`src/rtl/ud_count_monitor_if.sv`:
```
// Bundle of the signals exchanged between the 3-bit up/down counter side
// (observed values plus monitor controls) and the ud_count_monitor.
// master: the environment driving the observed counter signals and clr.
// slave : the monitor, which consumes them and drives the status outputs.
interface ud_count_monitor_if #(
  parameter int unsigned WRAP_W = 8
);
  logic [2:0]        q;
  logic              ud;
  logic              cnt_rst;
  logic              clr;
  logic              locked;
  logic              step_err;
  logic              err_sticky;
  logic              wrap_up;
  logic              wrap_dn;
  logic [WRAP_W-1:0] wrap_cnt;

  modport master (
    output q, ud, cnt_rst, clr,
    input  locked, step_err, err_sticky, wrap_up, wrap_dn, wrap_cnt
  );

  modport slave (
    input  q, ud, cnt_rst, clr,
    output locked, step_err, err_sticky, wrap_up, wrap_dn, wrap_cnt
  );
endinterface

```
`src/rtl/ud_count_monitor.sv`:
```
// Downstream checker for a 3-bit up/down synchronous counter sharing clk.
// Each edge it registers (q, ud, cnt_rst); at the following edge it predicts
// the counter value from those registered inputs and compares it with q.
// A run of LOCK_CNT legal steps enters LOCK; any illegal step reports a
// one-cycle step_err and drops back to acquisition. Legal 7->0 (up) and
// 0->7 (down) steps are reported as wraps and counted in a saturating
// counter. clr zeroes err_sticky and wrap_cnt without touching the FSM.
//
// Optional feature, macro MON_HOLD_EN: when defined, q repeating its previous
// value (with no counter clear pending) is accepted as a hold, for counters
// gated by an enable; the hold neither errors nor advances lock progress.
//
// rst_n is expected to be released synchronously to clk by the reset
// distribution upstream; assertion takes effect immediately.
module ud_count_monitor #(
  parameter int unsigned LOCK_CNT = 4,  // legal steps needed to lock (1..15)
  parameter int unsigned WRAP_W   = 8   // width of the wrap event counter
) (
  input logic              clk,
  input logic              rst_n,
  ud_count_monitor_if.slave mon
);

  localparam int unsigned GOOD_W = 4;
  localparam logic [GOOD_W-1:0] GOOD_LAST = GOOD_W'(LOCK_CNT - 1);

  typedef enum logic [1:0] {
    INIT = 2'd0,
    ACQ  = 2'd1,
    LOCK = 2'd2
  } state_t;

  state_t              state;
  state_t              state_next;
  logic [GOOD_W-1:0]   good_cnt;
  logic [GOOD_W-1:0]   good_next;

  logic [2:0]          q_d;
  logic                ud_d;
  logic                rst_d;

  logic [2:0]          exp_q;
  logic                legal;
  logic                hold;
  logic                err_det;
  logic                wrap_up_det;
  logic                wrap_dn_det;

  logic                locked_r;
  logic                step_err_r;
  logic                err_sticky_r;
  logic                wrap_up_r;
  logic                wrap_dn_r;
  logic [WRAP_W-1:0]   wrap_cnt_r;

  // Sample the counter's inputs and output so the next edge can predict q.
  // NOTE: every flop uses non-blocking assignment so all registers update
  // from pre-edge values, regardless of block ordering in simulation.
  always_ff @(posedge clk or negedge rst_n) begin
    if (!rst_n) begin
      q_d   <= 3'd0;
      ud_d  <= 1'b0;
      rst_d <= 1'b0;
    end else begin
      q_d   <= mon.q;
      ud_d  <= mon.ud;
      rst_d <= mon.cnt_rst;
    end
  end

  // Predicted counter value: clear wins, otherwise +/-1 with 3-bit wrap.
  assign exp_q = rst_d ? 3'd0 : (ud_d ? q_d + 3'd1 : q_d - 3'd1);
  assign legal = (mon.q == exp_q);

`ifdef MON_HOLD_EN
  // An enable-gated counter may legitimately keep its value.
  assign hold = !rst_d && (mon.q == q_d);
`else
  assign hold = 1'b0;
`endif

  // Next-state, lock progress and event detection for the current sample.
  // NOTE: all outputs of this block get a default first so no path leaves
  // a variable unassigned, which would otherwise infer a latch.
  always_comb begin
    state_next  = state;
    good_next   = good_cnt;
    err_det     = 1'b0;
    wrap_up_det = 1'b0;
    wrap_dn_det = 1'b0;

    unique case (state)
      INIT: begin
        state_next = ACQ;
        good_next  = '0;
      end

      ACQ, LOCK: begin
        if (legal) begin
          wrap_up_det = !rst_d &&  ud_d && (q_d == 3'd7) && (mon.q == 3'd0);
          wrap_dn_det = !rst_d && !ud_d && (q_d == 3'd0) && (mon.q == 3'd7);
          if (state == ACQ) begin
            if (good_cnt == GOOD_LAST) begin
              state_next = LOCK;
              good_next  = '0;
            end else begin
              good_next = good_cnt + 1'b1;
            end
          end
        end else if (!hold) begin
          err_det    = 1'b1;
          state_next = ACQ;
          good_next  = '0;
        end
      end

      default: begin
        state_next = INIT;
        good_next  = '0;
      end
    endcase
  end

  // FSM state and lock progress registers.
  always_ff @(posedge clk or negedge rst_n) begin
    if (!rst_n) begin
      state    <= INIT;
      good_cnt <= '0;
    end else begin
      state    <= state_next;
      good_cnt <= good_next;
    end
  end

  // Registered status: lock level and one-cycle event pulses.
  always_ff @(posedge clk or negedge rst_n) begin
    if (!rst_n) begin
      locked_r   <= 1'b0;
      step_err_r <= 1'b0;
      wrap_up_r  <= 1'b0;
      wrap_dn_r  <= 1'b0;
    end else begin
      locked_r   <= (state_next == LOCK);
      step_err_r <= err_det;
      wrap_up_r  <= wrap_up_det;
      wrap_dn_r  <= wrap_dn_det;
    end
  end

  // Sticky error (new error beats clr) and saturating wrap count (clr wins).
  always_ff @(posedge clk or negedge rst_n) begin
    if (!rst_n) begin
      err_sticky_r <= 1'b0;
      wrap_cnt_r   <= '0;
    end else begin
      if (err_det) begin
        err_sticky_r <= 1'b1;
      end else if (mon.clr) begin
        err_sticky_r <= 1'b0;
      end

      if (mon.clr) begin
        wrap_cnt_r <= '0;
      end else if ((wrap_up_det || wrap_dn_det) && (wrap_cnt_r != '1)) begin
        wrap_cnt_r <= wrap_cnt_r + 1'b1;
      end
    end
  end

  assign mon.locked     = locked_r;
  assign mon.step_err   = step_err_r;
  assign mon.err_sticky = err_sticky_r;
  assign mon.wrap_up    = wrap_up_r;
  assign mon.wrap_dn    = wrap_dn_r;
  assign mon.wrap_cnt   = wrap_cnt_r;

endmodule

```
`src/flat_wrapper.sv`:
```
// flat-port wrapper written by rule: the top's interface ports become plain ports
module ud_count_monitor_flat 
#(
  parameter int unsigned LOCK_CNT = 4,                                       
  parameter int unsigned WRAP_W   = 8                                     
)
  (clk, rst_n, mon_q, mon_ud, mon_cnt_rst, mon_clr, mon_locked, mon_step_err, mon_err_sticky, mon_wrap_up, mon_wrap_dn, mon_wrap_cnt);
  ud_count_monitor_if #(.WRAP_W(WRAP_W)) mon_i ();
  input logic clk;
  input logic rst_n;
  input wire logic [$bits(mon_i.q)-1:0] mon_q;
  input wire logic [$bits(mon_i.ud)-1:0] mon_ud;
  input wire logic [$bits(mon_i.cnt_rst)-1:0] mon_cnt_rst;
  input wire logic [$bits(mon_i.clr)-1:0] mon_clr;
  output wire logic [$bits(mon_i.locked)-1:0] mon_locked;
  output wire logic [$bits(mon_i.step_err)-1:0] mon_step_err;
  output wire logic [$bits(mon_i.err_sticky)-1:0] mon_err_sticky;
  output wire logic [$bits(mon_i.wrap_up)-1:0] mon_wrap_up;
  output wire logic [$bits(mon_i.wrap_dn)-1:0] mon_wrap_dn;
  output wire logic [$bits(mon_i.wrap_cnt)-1:0] mon_wrap_cnt;
  assign mon_i.q = mon_q;
  assign mon_i.ud = mon_ud;
  assign mon_i.cnt_rst = mon_cnt_rst;
  assign mon_i.clr = mon_clr;
  assign mon_locked = mon_i.locked;
  assign mon_step_err = mon_i.step_err;
  assign mon_err_sticky = mon_i.err_sticky;
  assign mon_wrap_up = mon_i.wrap_up;
  assign mon_wrap_dn = mon_i.wrap_dn;
  assign mon_wrap_cnt = mon_i.wrap_cnt;
  ud_count_monitor #(.LOCK_CNT(LOCK_CNT), .WRAP_W(WRAP_W)) u_core (.clk(clk), .rst_n(rst_n), .mon(mon_i));
endmodule
```
`config.mk`:
```
export PLATFORM = ihp-sg13g2
export DESIGN_NAME = ud_count_monitor_flat
export DESIGN_NICKNAME = d
export VERILOG_FILES = /design/src/rtl/ud_count_monitor_if.sv /design/src/rtl/ud_count_monitor.sv /design/src/flat_wrapper.sv
export SDC_FILE = /design/constraint.sdc
export NUM_CORES = 1
export LEC_CHECK = 0
export ABC_CLOCK_PERIOD_IN_PS = 2000
export BUFFER_PORTS_ARGS = -buffer_cell sg13g2_buf_2
export CORE_MARGIN = 20
export CORE_UTILIZATION = 29
export CTS_CLUSTER_SIZE = 4
export DETAILED_ROUTE_END_ITERATION = 16
export GPL_TIMING_DRIVEN = 0
export SYNTH_ARGS = -nofsm -noshare
export SYNTH_HDL_FRONTEND = slang
export SYNTH_SLANG_ARGS = --single-unit
export TNS_END_PERCENT = 100
```
`constraint.sdc`:
```
create_clock -name clk -period 2 [get_ports clk]
set_clock_uncertainty 0.15 [all_clocks]
set_input_delay 0.3 -clock clk [delete_from_list [all_inputs] [get_ports clk]]
set_output_delay 0.3 -clock clk [all_outputs]
set_load 0.01 [all_outputs]
```
==> out/metrics.yaml, run 1 <==
cp-endpoint: "u_core.mon.wrap_cnt[4]$_DFFE_PN0P_"
synth_cell_types: 23
ys.flop_type: "dfrbpq_1"
seqCellArea_um2: 1127
crit_arrival_ns: 1.49
place.gp.congestion: 0.4967
post-place-ws_ns: 0.3363
path_class: "flop to flop"
clk_latency_ns: 0.19
period_needed_ns: 1.582
drc_errors: 0
cts_tree: "built"
ant_nets: 0
cp-start-kind: "flop"
fin_nets: 167
finalSetupViolCount: 0
rows: 21
diodes: 0
ys_warn_count: 1
wl_per_cell_um: 25.02
hold_path_depth: 1
postCtsSetupBuffers: 0
dr.pass1.iters: 4
cts_sinks: 23
timing.rr.end: "u_core.mon.wrap_cnt[4]$_DFFE_PN0P_"
holdWs_ns: 0.04212
hold_buffers: 0
rsz0062_at_grt: "no"
viasPerCell: 6.234
final_cell_area_um2: 2400
worstPathRequired_ns: 1.91
die_y_um: 125.2
fmax_ghz: 0.6323
synthTopCellsByArea: "dfrbpq_1, a21oi_1, a21o_1, nand3_1, nor2_1"
grt_pass1_vias: 1049
cts_root_buffer: "buf_4"
yosysMostFrequentCell: "dfrbpq_1"
tap_cells: 0
pin_count: 21
htreeDepth: 2
antenna_found_initial: 0
overflow: 0
leakage_uw: 0.2764
clock_path_buffers: 2
cts_made_buffers: 5
area_delta_synth_final_pct: 13.95
finalSetupTns_ns: 0
synthTopCellsByCount: "dfrbpq_1, inv_1, a21oi_1, nor2_1"
yosysTopAreaCell: "dfrbpq_1"
synth.top_cell.area_share: 0.5349
critPathMaxFanout: 8
multi_input_area_um2: 898.1
drv_fanout: 0
netlist_area_um2: 2107
syn-num-nets: 135
powerDensity_nw_per_um2: 359.0
drt-total-wl_um: 3953
core_um2: 6744
rrSetupSlack_ns: 0.42
avgSynthCellArea_um2: 16.59
peakVddDrop_v: 0.001418
cts-resized-gates: 0
final.fill_count: 451
cp-startpoint: "u_core.mon.locked$_DFF_PN0_"
min_path_type: "input pin to flop"
reg2reg_from: "u_core.mon.locked$_DFF_PN0_"
worst_slack_ns: 0.4184
slew_headroom: 0.8847
yosysSeqAreaShare: 0.5349
placed_cell_area_um2: 2322
dp_hpwl_um: 3061
syn_inst: 127
first_iter_violations: 75
dieArea_um2: 15680
grt_pass1_wl_um: 6516
clk_pin_slew_ns: 0.05
gr-usage-all-layers: 0.03740
cp-end-kind: "flop"
drv_cap: 0
io_buffers: 19
hold_viol: 0
tightest_slew_ns: 0.2890
r2r_cells: 7
via_count: 985
finalPower_uw: 861.8
status: "finished, final reports clean"
synth.ff_latch_count: 23
start_util: 0.3123
slew_violations: 0
grt_max_degree: 9
fin_crit_sh: 0.7908
dieWidth_um: 125.2
drive_above_1_share: 0.1646
==> cell usage in the layout (no fill, tap or decap), types with 3 or more instances in the layout <==
cell       n
and4_1     3
nor3_1     5
or4_1      3
nand3_1    8
a21o_1     6
inv_1     13
a21oi_1   10
nand2_1    6
and2_1     7
a22oi_1    4
buf_4      5
o21ai_1    7
nor2b_1    8
nor2_1    10
a221oi_1   3
buf_1      7
buf_2     20
dfrbpq_1  23
xnor2_1    3
==> through the flow <==
step / utilization / instances
floorplan: - / 127
global placement: 0.3379 / 146
detailed placement: 0.3444 / 152
CTS: 0.3559 / 158
global route: 0.3559 / 158
finish: 0.3559 / 158
==> where the power goes <==
part | switching (µW) | internal (µW) | total (µW)
registers | 6.04 | 619 | 625
clock network | 102 | 93.8 | 196
logic | 22.9 | 17.8 | 40.7
total | 131 | 731 | 862
==> cell type report <==
class                           count  share of cell area
Multi-Input combinational cell     90              0.3741
Timing Repair Buffer               25             0.08995
Clock inverter                      1            0.002268
Sequential cell                    23              0.4694
Inverter                           12             0.02721
Clock buffer                        5             0.03023
Buffer                              2            0.006803
==> how the worst min path moves through the flow <==
stage,from,endpoint,slack [ns]
6_report,mon_ud,u_core.ud_d$_DFF_PN0_,0.04
5_1_grt,mon_cnt_rst,u_core.rst_d$_DFF_PN0_,0.02
4_1_cts,mon_ud,u_core.ud_d$_DFF_PN0_,0.03
3_5_place_dp,u_core.mon.err_sticky$_DFFE_PN0P_,u_core.mon.err_sticky$_DFFE_PN0P_,0.14
3_3_place_gp,u_core.mon.err_sticky$_DFFE_PN0P_,u_core.mon.err_sticky$_DFFE_PN0P_,0.13
2_1_floorplan,u_core.mon.err_sticky$_DFFE_PN0P_,u_core.mon.err_sticky$_DFFE_PN0P_,0.14
==> worst max-delay path, stage by stage, from the launching register on <==
cell and delay [ns]:
dfrbpq_1 0.23, nor2b_1 0.25, o21ai_1 0.18, a221oi_1 0.12
buf_2 0.12, buf_1 0.17, nand3_1 0.14, a21oi_1 0.10
==> sequential cells by signal, summed over array words and instances, names as in the netlist <==
register and count:
u_core.good_cnt 4, u_core.mon.err_sticky 1, u_core.mon.locked 1, u_core.mon.step_err 1, u_core.mon.wrap_cnt 8, u_core.mon.wrap_dn 1, u_core.mon.wrap_up 1, u_core.q_d 3
u_core.rst_d 1, u_core.state 1, u_core.ud_d 1
==> logic make-up after synthesis <==
kind of cell / after synthesis / share of synthesized area
buffers and inverters: 14 / 0.03876
DFF: 23 / 0.5349
and+or+nand+nor: 57 / 0.2550
AOI/OAI and AO/OA: 30 / 0.1507
xor gates and xnor gates: 3 / 0.02067
==> per-layer routing <==
metal,up-vias,global-route usage,routed length [µm]
Metal1,527,-,-
Metal5,-,0,0
Metal3,16,0.05534,1706
Metal4,0,0,75
Metal2,442,0.09991,2170
Power figures use the tool's default switching activity.
==> run 2: changes to the inputs <==
ABC_CLOCK_PERIOD_IN_PS = 1300   (was 2000)
clock period = 1.3 ns   (was 2 ns; I/O delays follow)
==> run 2 against run 1 <==
The flow now finishes with violations (negative setup slack). Via count grew 12%. Largest power group unchanged. Global-route usage grew 0.28 points. Routed wire length grew 9.0%. Critical endpoint is now u_core.good_cnt[1]$_DFFE_PN0P_. Sequential cell count is the same. Critical path depth is the same.
==> out/metrics.yaml, run 2 (same netlist as run 1, synthesis figures left out) <==
worst_path_largest_cell_delay_ns: 0.21  # -0.04 ns
mostFrequentLayoutCell: "buf_2"
comb_power_share: 0.062  # +0.015
cts_made_buffers: 5  # unchanged
cp_slowest_cell: "dfrbpq_2"
cp-end-kind: "flop"
slew_violations: 0  # unchanged
viasPerCell: 6.213  # -0.33%
final_util: 0.3936  # +0.03766
post-place-cells: 152  # unchanged
grt_pass1_vias: 1113  # +6.1%
rsz0062_at_grt: "yes"
min_to: "u_core.mon.err_sticky$_DFFE_PN0P_"
cp-start-kind: "flop"
diodes: 0  # unchanged
worst_slack_ns: -0.05001  # -0.4684 ns
cp-startpoint: "u_core.q_d[1]$_DFF_PN0_"
wl_per_cell_um: 24.21  # -3.2%
path_class: "flop to flop"
io_buffers: 19  # unchanged
grt_max_degree: 9  # unchanged
min_path_type: "flop to flop"
drv_fanout: 0  # unchanged
tightest_slew_ns: 0.2314  # -0.05761 ns
powerDensity_nw_per_um2: 506.3  # +41%
reg2reg_from: "u_core.q_d[1]$_DFF_PN0_"
clock_path_buffers: 2  # unchanged
dp_hpwl_um: 3061  # unchanged
hold_start: "u_core.mon.err_sticky$_DFFE_PN0P_"
htreeDepth: 2  # unchanged
gr-usage-all-layers: 0.04019  # +0.002787
critPathMaxFanout: 7  # -1
drive_above_1_share: 0.2360  # +0.07140
instances_no_fill: 178  # +13%
die_y_um: 125.2  # unchanged
dieArea_um2: 15680  # unchanged
swShare: 0.1496  # -0.002214
dr.pass1.iters: 4  # unchanged
fin_crit_sh: 1.038  # +0.2477
start_util: 0.3123  # unchanged
clk_latency_ns: 0.19  # about the same
rrSetupSlack_ns: -0.05  # -0.47 ns
clkPwrFrac: 0.220  # -0.007
hold_path_depth: 2  # +1
overflow: 0  # unchanged
ant_nets: 0  # unchanged
hold_viol: 0  # unchanged
tap_cells: 0  # unchanged
slew_headroom: 0.9077  # +0.02298
post-place-ws_ns: -0.2672  # -0.6035 ns
holdWs_ns: 0.1505  # +0.1084 ns
cts_sinks: 23  # unchanged
final_cell_area_um2: 2654  # +11%
grt_pass1_wl_um: 6998  # +7.4%
crit_arrival_ns: 1.27  # -0.22 ns
drt-total-wl_um: 4309  # +9.0%
period_needed_ns: 1.350  # -0.2316 ns
leakage_uw: 0.2620  # -5.2%
p_switching_uw: 201.1  # +54%
drc_errors: 0  # unchanged
core_um2: 6744  # unchanged
fmax_ghz: 0.7407  # +17%
layout_common_cells: "buf_2, buf_1, dfrbpq_1, inv_1, nor2_1"
worstPathCellList: "buf_1, and3_1, or4_1, a21o_1, a22oi_1, buf_2, nor2b_1"
cts_root_buffer: "buf_4"
dieWidth_um: 125.2  # unchanged
place.gp.congestion: 0.4967  # unchanged
worstPathRequired_ns: 1.22  # -0.69 ns
peakVddDrop_v: 0.002190  # +54%
violations: "negative setup slack"
rows: 21  # unchanged
antenna_found_initial: 0  # unchanged
cts_tree: "built"
pin_count: 21  # unchanged
placed_cell_area_um2: 2322  # unchanged
drv_cap: 0  # unchanged
area_delta_synth_final_pct: 26.01
path_buf_inv: 2  # unchanged
timing.rr.end: "u_core.good_cnt[1]$_DFFE_PN0P_"
via_count: 1106  # +12%
critical_path.top_delay_family: "simple AND/OR/NAND/NOR gates"
finalSetupViolCount: 9  # +9
largest_reg_flops: 8  # unchanged
first_iter_violations: 104  # +39%
status: "finished, violations left"
intPower_uw: 1143  # +56%
clk_pin_slew_ns: 0.04  # about the same
fin_nets: 187  # +12%
power_frac_seq: 0.718  # -0.007
r2r_cells: 7  # unchanged
run 2: cell count changes in the layout (fill, tap and decap cells not counted), moves of 2 or more:
cell           previous run  this run
buf_1                     7        19
nor2b_1                   8         6
dlygate4sd3_1             0         6
nor2b_2                   1         3
dfrbpq_1                 23        15
dfrbpq_2                  0         8
run 2: cell type report:
cell class / count / area (µm²)
Clock buffer: 5 / 72.58
Timing Repair Buffer: 45 / 433.6
Fill cell: 448 / 4090
Buffer: 2 / 16.33
Sequential cell: 23 / 1141
Clock inverter: 1 / 5.443
Multi-Input combinational cell: 90 / 919.9
Inverter: 12 / 65.32
run 2: per-layer routing:
layer / wire length [µm] / GRT usage
Metal2: 2391 / 0.1098
Metal3: 1821 / 0.05761
Metal4: 95 / 0
Metal5: 0 / 0
run 2: worst reg2reg max path: cells and delay by family (launching register included):
kind | cells | stage delay, ns
and+or+nand+nor | 3 | 0.42
buffers and inverters | 2 | 0.23
DFF | 1 | 0.21
AOI/OAI and AO/OA | 2 | 0.22
run 2: what timing repair did:
action                                 CTS  global route
setup endpoints to repair               14            16
hold buffers                             6             0
endpoints found under the hold margin    6             0
pin swaps                               14             8
resized for setup                       15             2
setup buffers                           10             5
run 2: worst max path at each step:
stage                     slack [ns]  depth (start not counted)                                  to
after floorplan                 0.07                          6  u_core.mon.wrap_cnt[1]$_DFFE_PN0P_
after global placement         -0.07                          7  u_core.mon.wrap_cnt[1]$_DFFE_PN0P_
after detailed placement       -0.27                          7  u_core.mon.wrap_cnt[4]$_DFFE_PN0P_
after CTS                      -0.03                          7  u_core.mon.wrap_cnt[4]$_DFFE_PN0P_
after global routing           -0.14                          7      u_core.good_cnt[3]$_DFFE_PN0P_
final                          -0.05                          7      u_core.good_cnt[1]$_DFFE_PN0P_
run 2: power groups by stage:
stage	Clock, µW	Sequential [µW]	Combinational (µW)
floorplan	0	972	32.3
global placement	0	972	56.8
detailed placement	0	973	62.9
CTS	309	965	77.3
global route	335	966	91.0
finish	296	966	82.9
run 2: stage by stage:
step | power, µW | TNS, ns
after floorplan | 1005 | 0
after global placement | 1029 | -0.4320
after detailed placement | 1036 | -1.570
after CTS | 1351 | -0.03150
after global routing | 1392 | -1.481
final | 1344 | -0.2388
==> run 3: changes to the inputs <==
CORE_ASPECT_RATIO = 1.1   (was default)
==> run 3 against run 2 <==
The run still ends with negative setup slack unresolved. Combinational power is 7.1% higher. Sequential share of layout area shrank 0.90 points. Core utilization is 1.0 points higher. Power grew 0.36%. Count of clock-buffer cells in the layout unchanged. Cell count increased by 2.2%. Critical endpoint is now u_core.good_cnt[3]$_DFFE_PN0P_. Highest routed layer unchanged.
==> out/metrics.yaml, run 3 (same netlist as run 1, synthesis figures left out) <==
status: "finished, violations left"
violations: "negative setup slack"
worstPathCellList: "buf_8, xnor2_1, buf_1, a22oi_1, a21o_1, a22oi_1, buf_2, nor2b_2"
reg2reg_from: "u_core.q_d[1]$_DFF_PN0_"
hold_viol: 0  # unchanged
clock_path_buffers: 2  # unchanged
p_switching_uw: 201.6  # +0.26%
fin_nets: 191  # +2.1%
first_iter_violations: 97  # -6.7%
cp_common_cell: "a22oi_1"
finalSetupTns_ns: -0.1970  # +0.04176 ns
swShare: 0.1495  # -0.0001547
drive_above_1_share: 0.2473  # +0.01130
period_needed_ns: 1.335  # -0.01499 ns
largest_reg_flops: 8  # unchanged
leakage_uw: 0.2613  # -0.29%
critPathMaxFanout: 7  # unchanged
cts_sinks: 23  # unchanged
peakVddDrop_v: 0.002888  # +32%
wl_metal3_um: 1767  # -3.0%
mostFrequentLayoutCell: "buf_2"
die_y_um: 129.4  # +3.3%
final.fill_count: 435  # -2.9%
powerDensity_nw_per_um2: 498.3  # -1.6%
cts_tree: "built"
drv_fanout: 0  # unchanged
tightest_slew_ns: 0.2330  # +0.001611 ns
dieArea_um2: 15690  # about the same
path_buf_inv: 3  # +1
pin_count: 21  # unchanged
slew_violations: 0  # unchanged
final_cell_area_um2: 2707  # +2.0%
core_um2: 6706  # -0.56%
worstPathRequired_ns: 1.22  # about the same
place.gp.congestion: 0.4702  # -5.3%
tap_cells: 0  # unchanged
cp_slowest_cell: "dfrbpq_2"
area_delta_synth_final_pct: 28.51
dr.pass1.iters: 4  # unchanged
cts_root_buffer: "buf_4"
worst_path_largest_cell_delay_ns: 0.21  # about the same
clk_latency_ns: 0.19  # about the same
comb_power_share: 0.066  # +0.004
cts_made_buffers: 5  # unchanged
io_buffers: 19  # unchanged
rsz0062_at_grt: "yes"
grt_pass1_vias: 1082  # -2.8%
placed_cell_area_um2: 2322  # unchanged
dp_hpwl_um: 3116  # +1.8%
wl_per_cell_um: 24.18  # -0.11%
intPower_uw: 1147  # +0.38%
drt-total-wl_um: 4401  # +2.1%
slew_headroom: 0.9071  # about the same
cp-startpoint: "u_core.q_d[1]$_DFF_PN0_"
start_util: 0.3141  # +0.001775
via_count: 1131  # +2.3%
critical_path.top_delay_family: "buffers and inverters"
grt_max_degree: 9  # unchanged
overflow: 0  # unchanged
worst_slack_ns: -0.03501  # +0.01499 ns
path_class: "flop to flop"
cp-end-kind: "flop"
finalSetupViolCount: 10  # +1
crit_arrival_ns: 1.25  # -0.02 ns
grt_pass1_wl_um: 6818  # -2.6%
seqCellArea_um2: 1139  # -0.16%
layout_common_cells: "buf_2, buf_1, dfrbpq_1, inv_1, nor2_1"
htreeDepth: 2  # unchanged
clk_pin_slew_ns: 0.04  # about the same
cp-start-kind: "flop"
clkPwrFrac: 0.219  # about the same
wl_metal2_um: 2377  # -0.59%
antenna_found_initial: 0  # unchanged
fmax_ghz: 0.7491  # +1.1%
drc_errors: 0  # unchanged
viasPerCell: 6.214  # about the same
multi_input_area_um2: 925.3  # +0.59%
wl_metal4_um: 256  # +170%
ant_nets: 0  # unchanged
power_frac_seq: 0.715  # -0.003
diodes: 0  # unchanged
dieWidth_um: 121.3  # -3.2%
rows: 22  # +4.8%
gr-usage-all-layers: 0.03980  # -0.0003899
drv_cap: 0  # unchanged
fin_crit_sh: 1.027  # -0.01153
min_path_type: "input pin to async pin"
run 3: cell count changes in the layout (fill, tap and decap cells not counted), sizes merged:
cell,before,now
buf,46,50
run 3: layout make-up:
| cell class | instances | share of cell area |
|---|---|---|
| flip-flops and latches | 23 | 0.4209 |
| multi-input cells | 90 | 0.3418 |
| repair buffers | 49 | 0.1783 |
| clock buffers | 5 | 0.02681 |
| inverters | 12 | 0.02413 |
| plain buffers | 2 | 0.006032 |
| clock inverters | 1 | 0.002011 |
run 3: final timing paths:
kind	cells past startpoint	slack, ns	end
hold reg to reg	2	0.15	u_core.mon.err_sticky$_DFFE_PN0P_
setup / recovery	8	-0.04	u_core.good_cnt[3]$_DFFE_PN0P_
min in group clk	2	0.15	u_core.mon.err_sticky$_DFFE_PN0P_
max in group asynchronous	3	0.56	u_core.mon.err_sticky$_DFFE_PN0P_
setup reg to reg	8	-0.04	u_core.good_cnt[3]$_DFFE_PN0P_
hold / removal	2	0.13	u_core.state[0]$_DFF_PN0_
run 3: what timing repair did:
item / CTS / global route
gates resized for setup: 12 / 8
setup endpoints to repair: 15 / 13
pin swaps: 13 / 14
endpoints found under the hold margin: 6 / 0
setup buffers: 12 / 6
hold buffers: 6 / 0
run 3: metrics by stage:
stage / setup slack (ns) / hold WS [ns] / util / cells / power (µW)
floorplan: 0.06542 / 0.07723 / - / 127 / 1005
global placement: -0.06834 / 0.1361 / 0.3398 / 146 / 1029
finish: -0.03501 / 0.1328 / 0.4037 / 182 / 1349
global route: -0.1234 / 0.1489 / 0.4037 / 182 / 1396
CTS: -0.01533 / 0.1372 / 0.3923 / 176 / 1348
detailed placement: -0.2950 / 0.1383 / 0.3463 / 152 / 1036
run 3: power by group through the flow:
stage | sequential [µW] | clock [µW] | combinational [µW]
2_1_floorplan | 972 | 0 | 32.3
3_3_place_gp | 972 | 0 | 56.7
3_5_place_dp | 973 | 0 | 63.1
4_1_cts | 963 | 304 | 80.4
5_1_grt | 964 | 334 | 96.9
6_report | 965 | 295 | 88.8
run 3: per-layer routing:
metal   track usage  share of wire  vias up
Metal4     0.003717          0.058        0
Metal2       0.1069           0.54      504
Metal1            -              -      581
Metal5            0              0        -
Metal3      0.05565           0.40       46
run 3: worst reg2reg max path: stages (launching register included):
cell      delay, ns
dfrbpq_2       0.21
buf_8          0.08
xnor2_1        0.15
buf_1          0.11
a22oi_1        0.05
a21o_1         0.14
a22oi_1        0.08
buf_2          0.13
nor2b_2        0.11
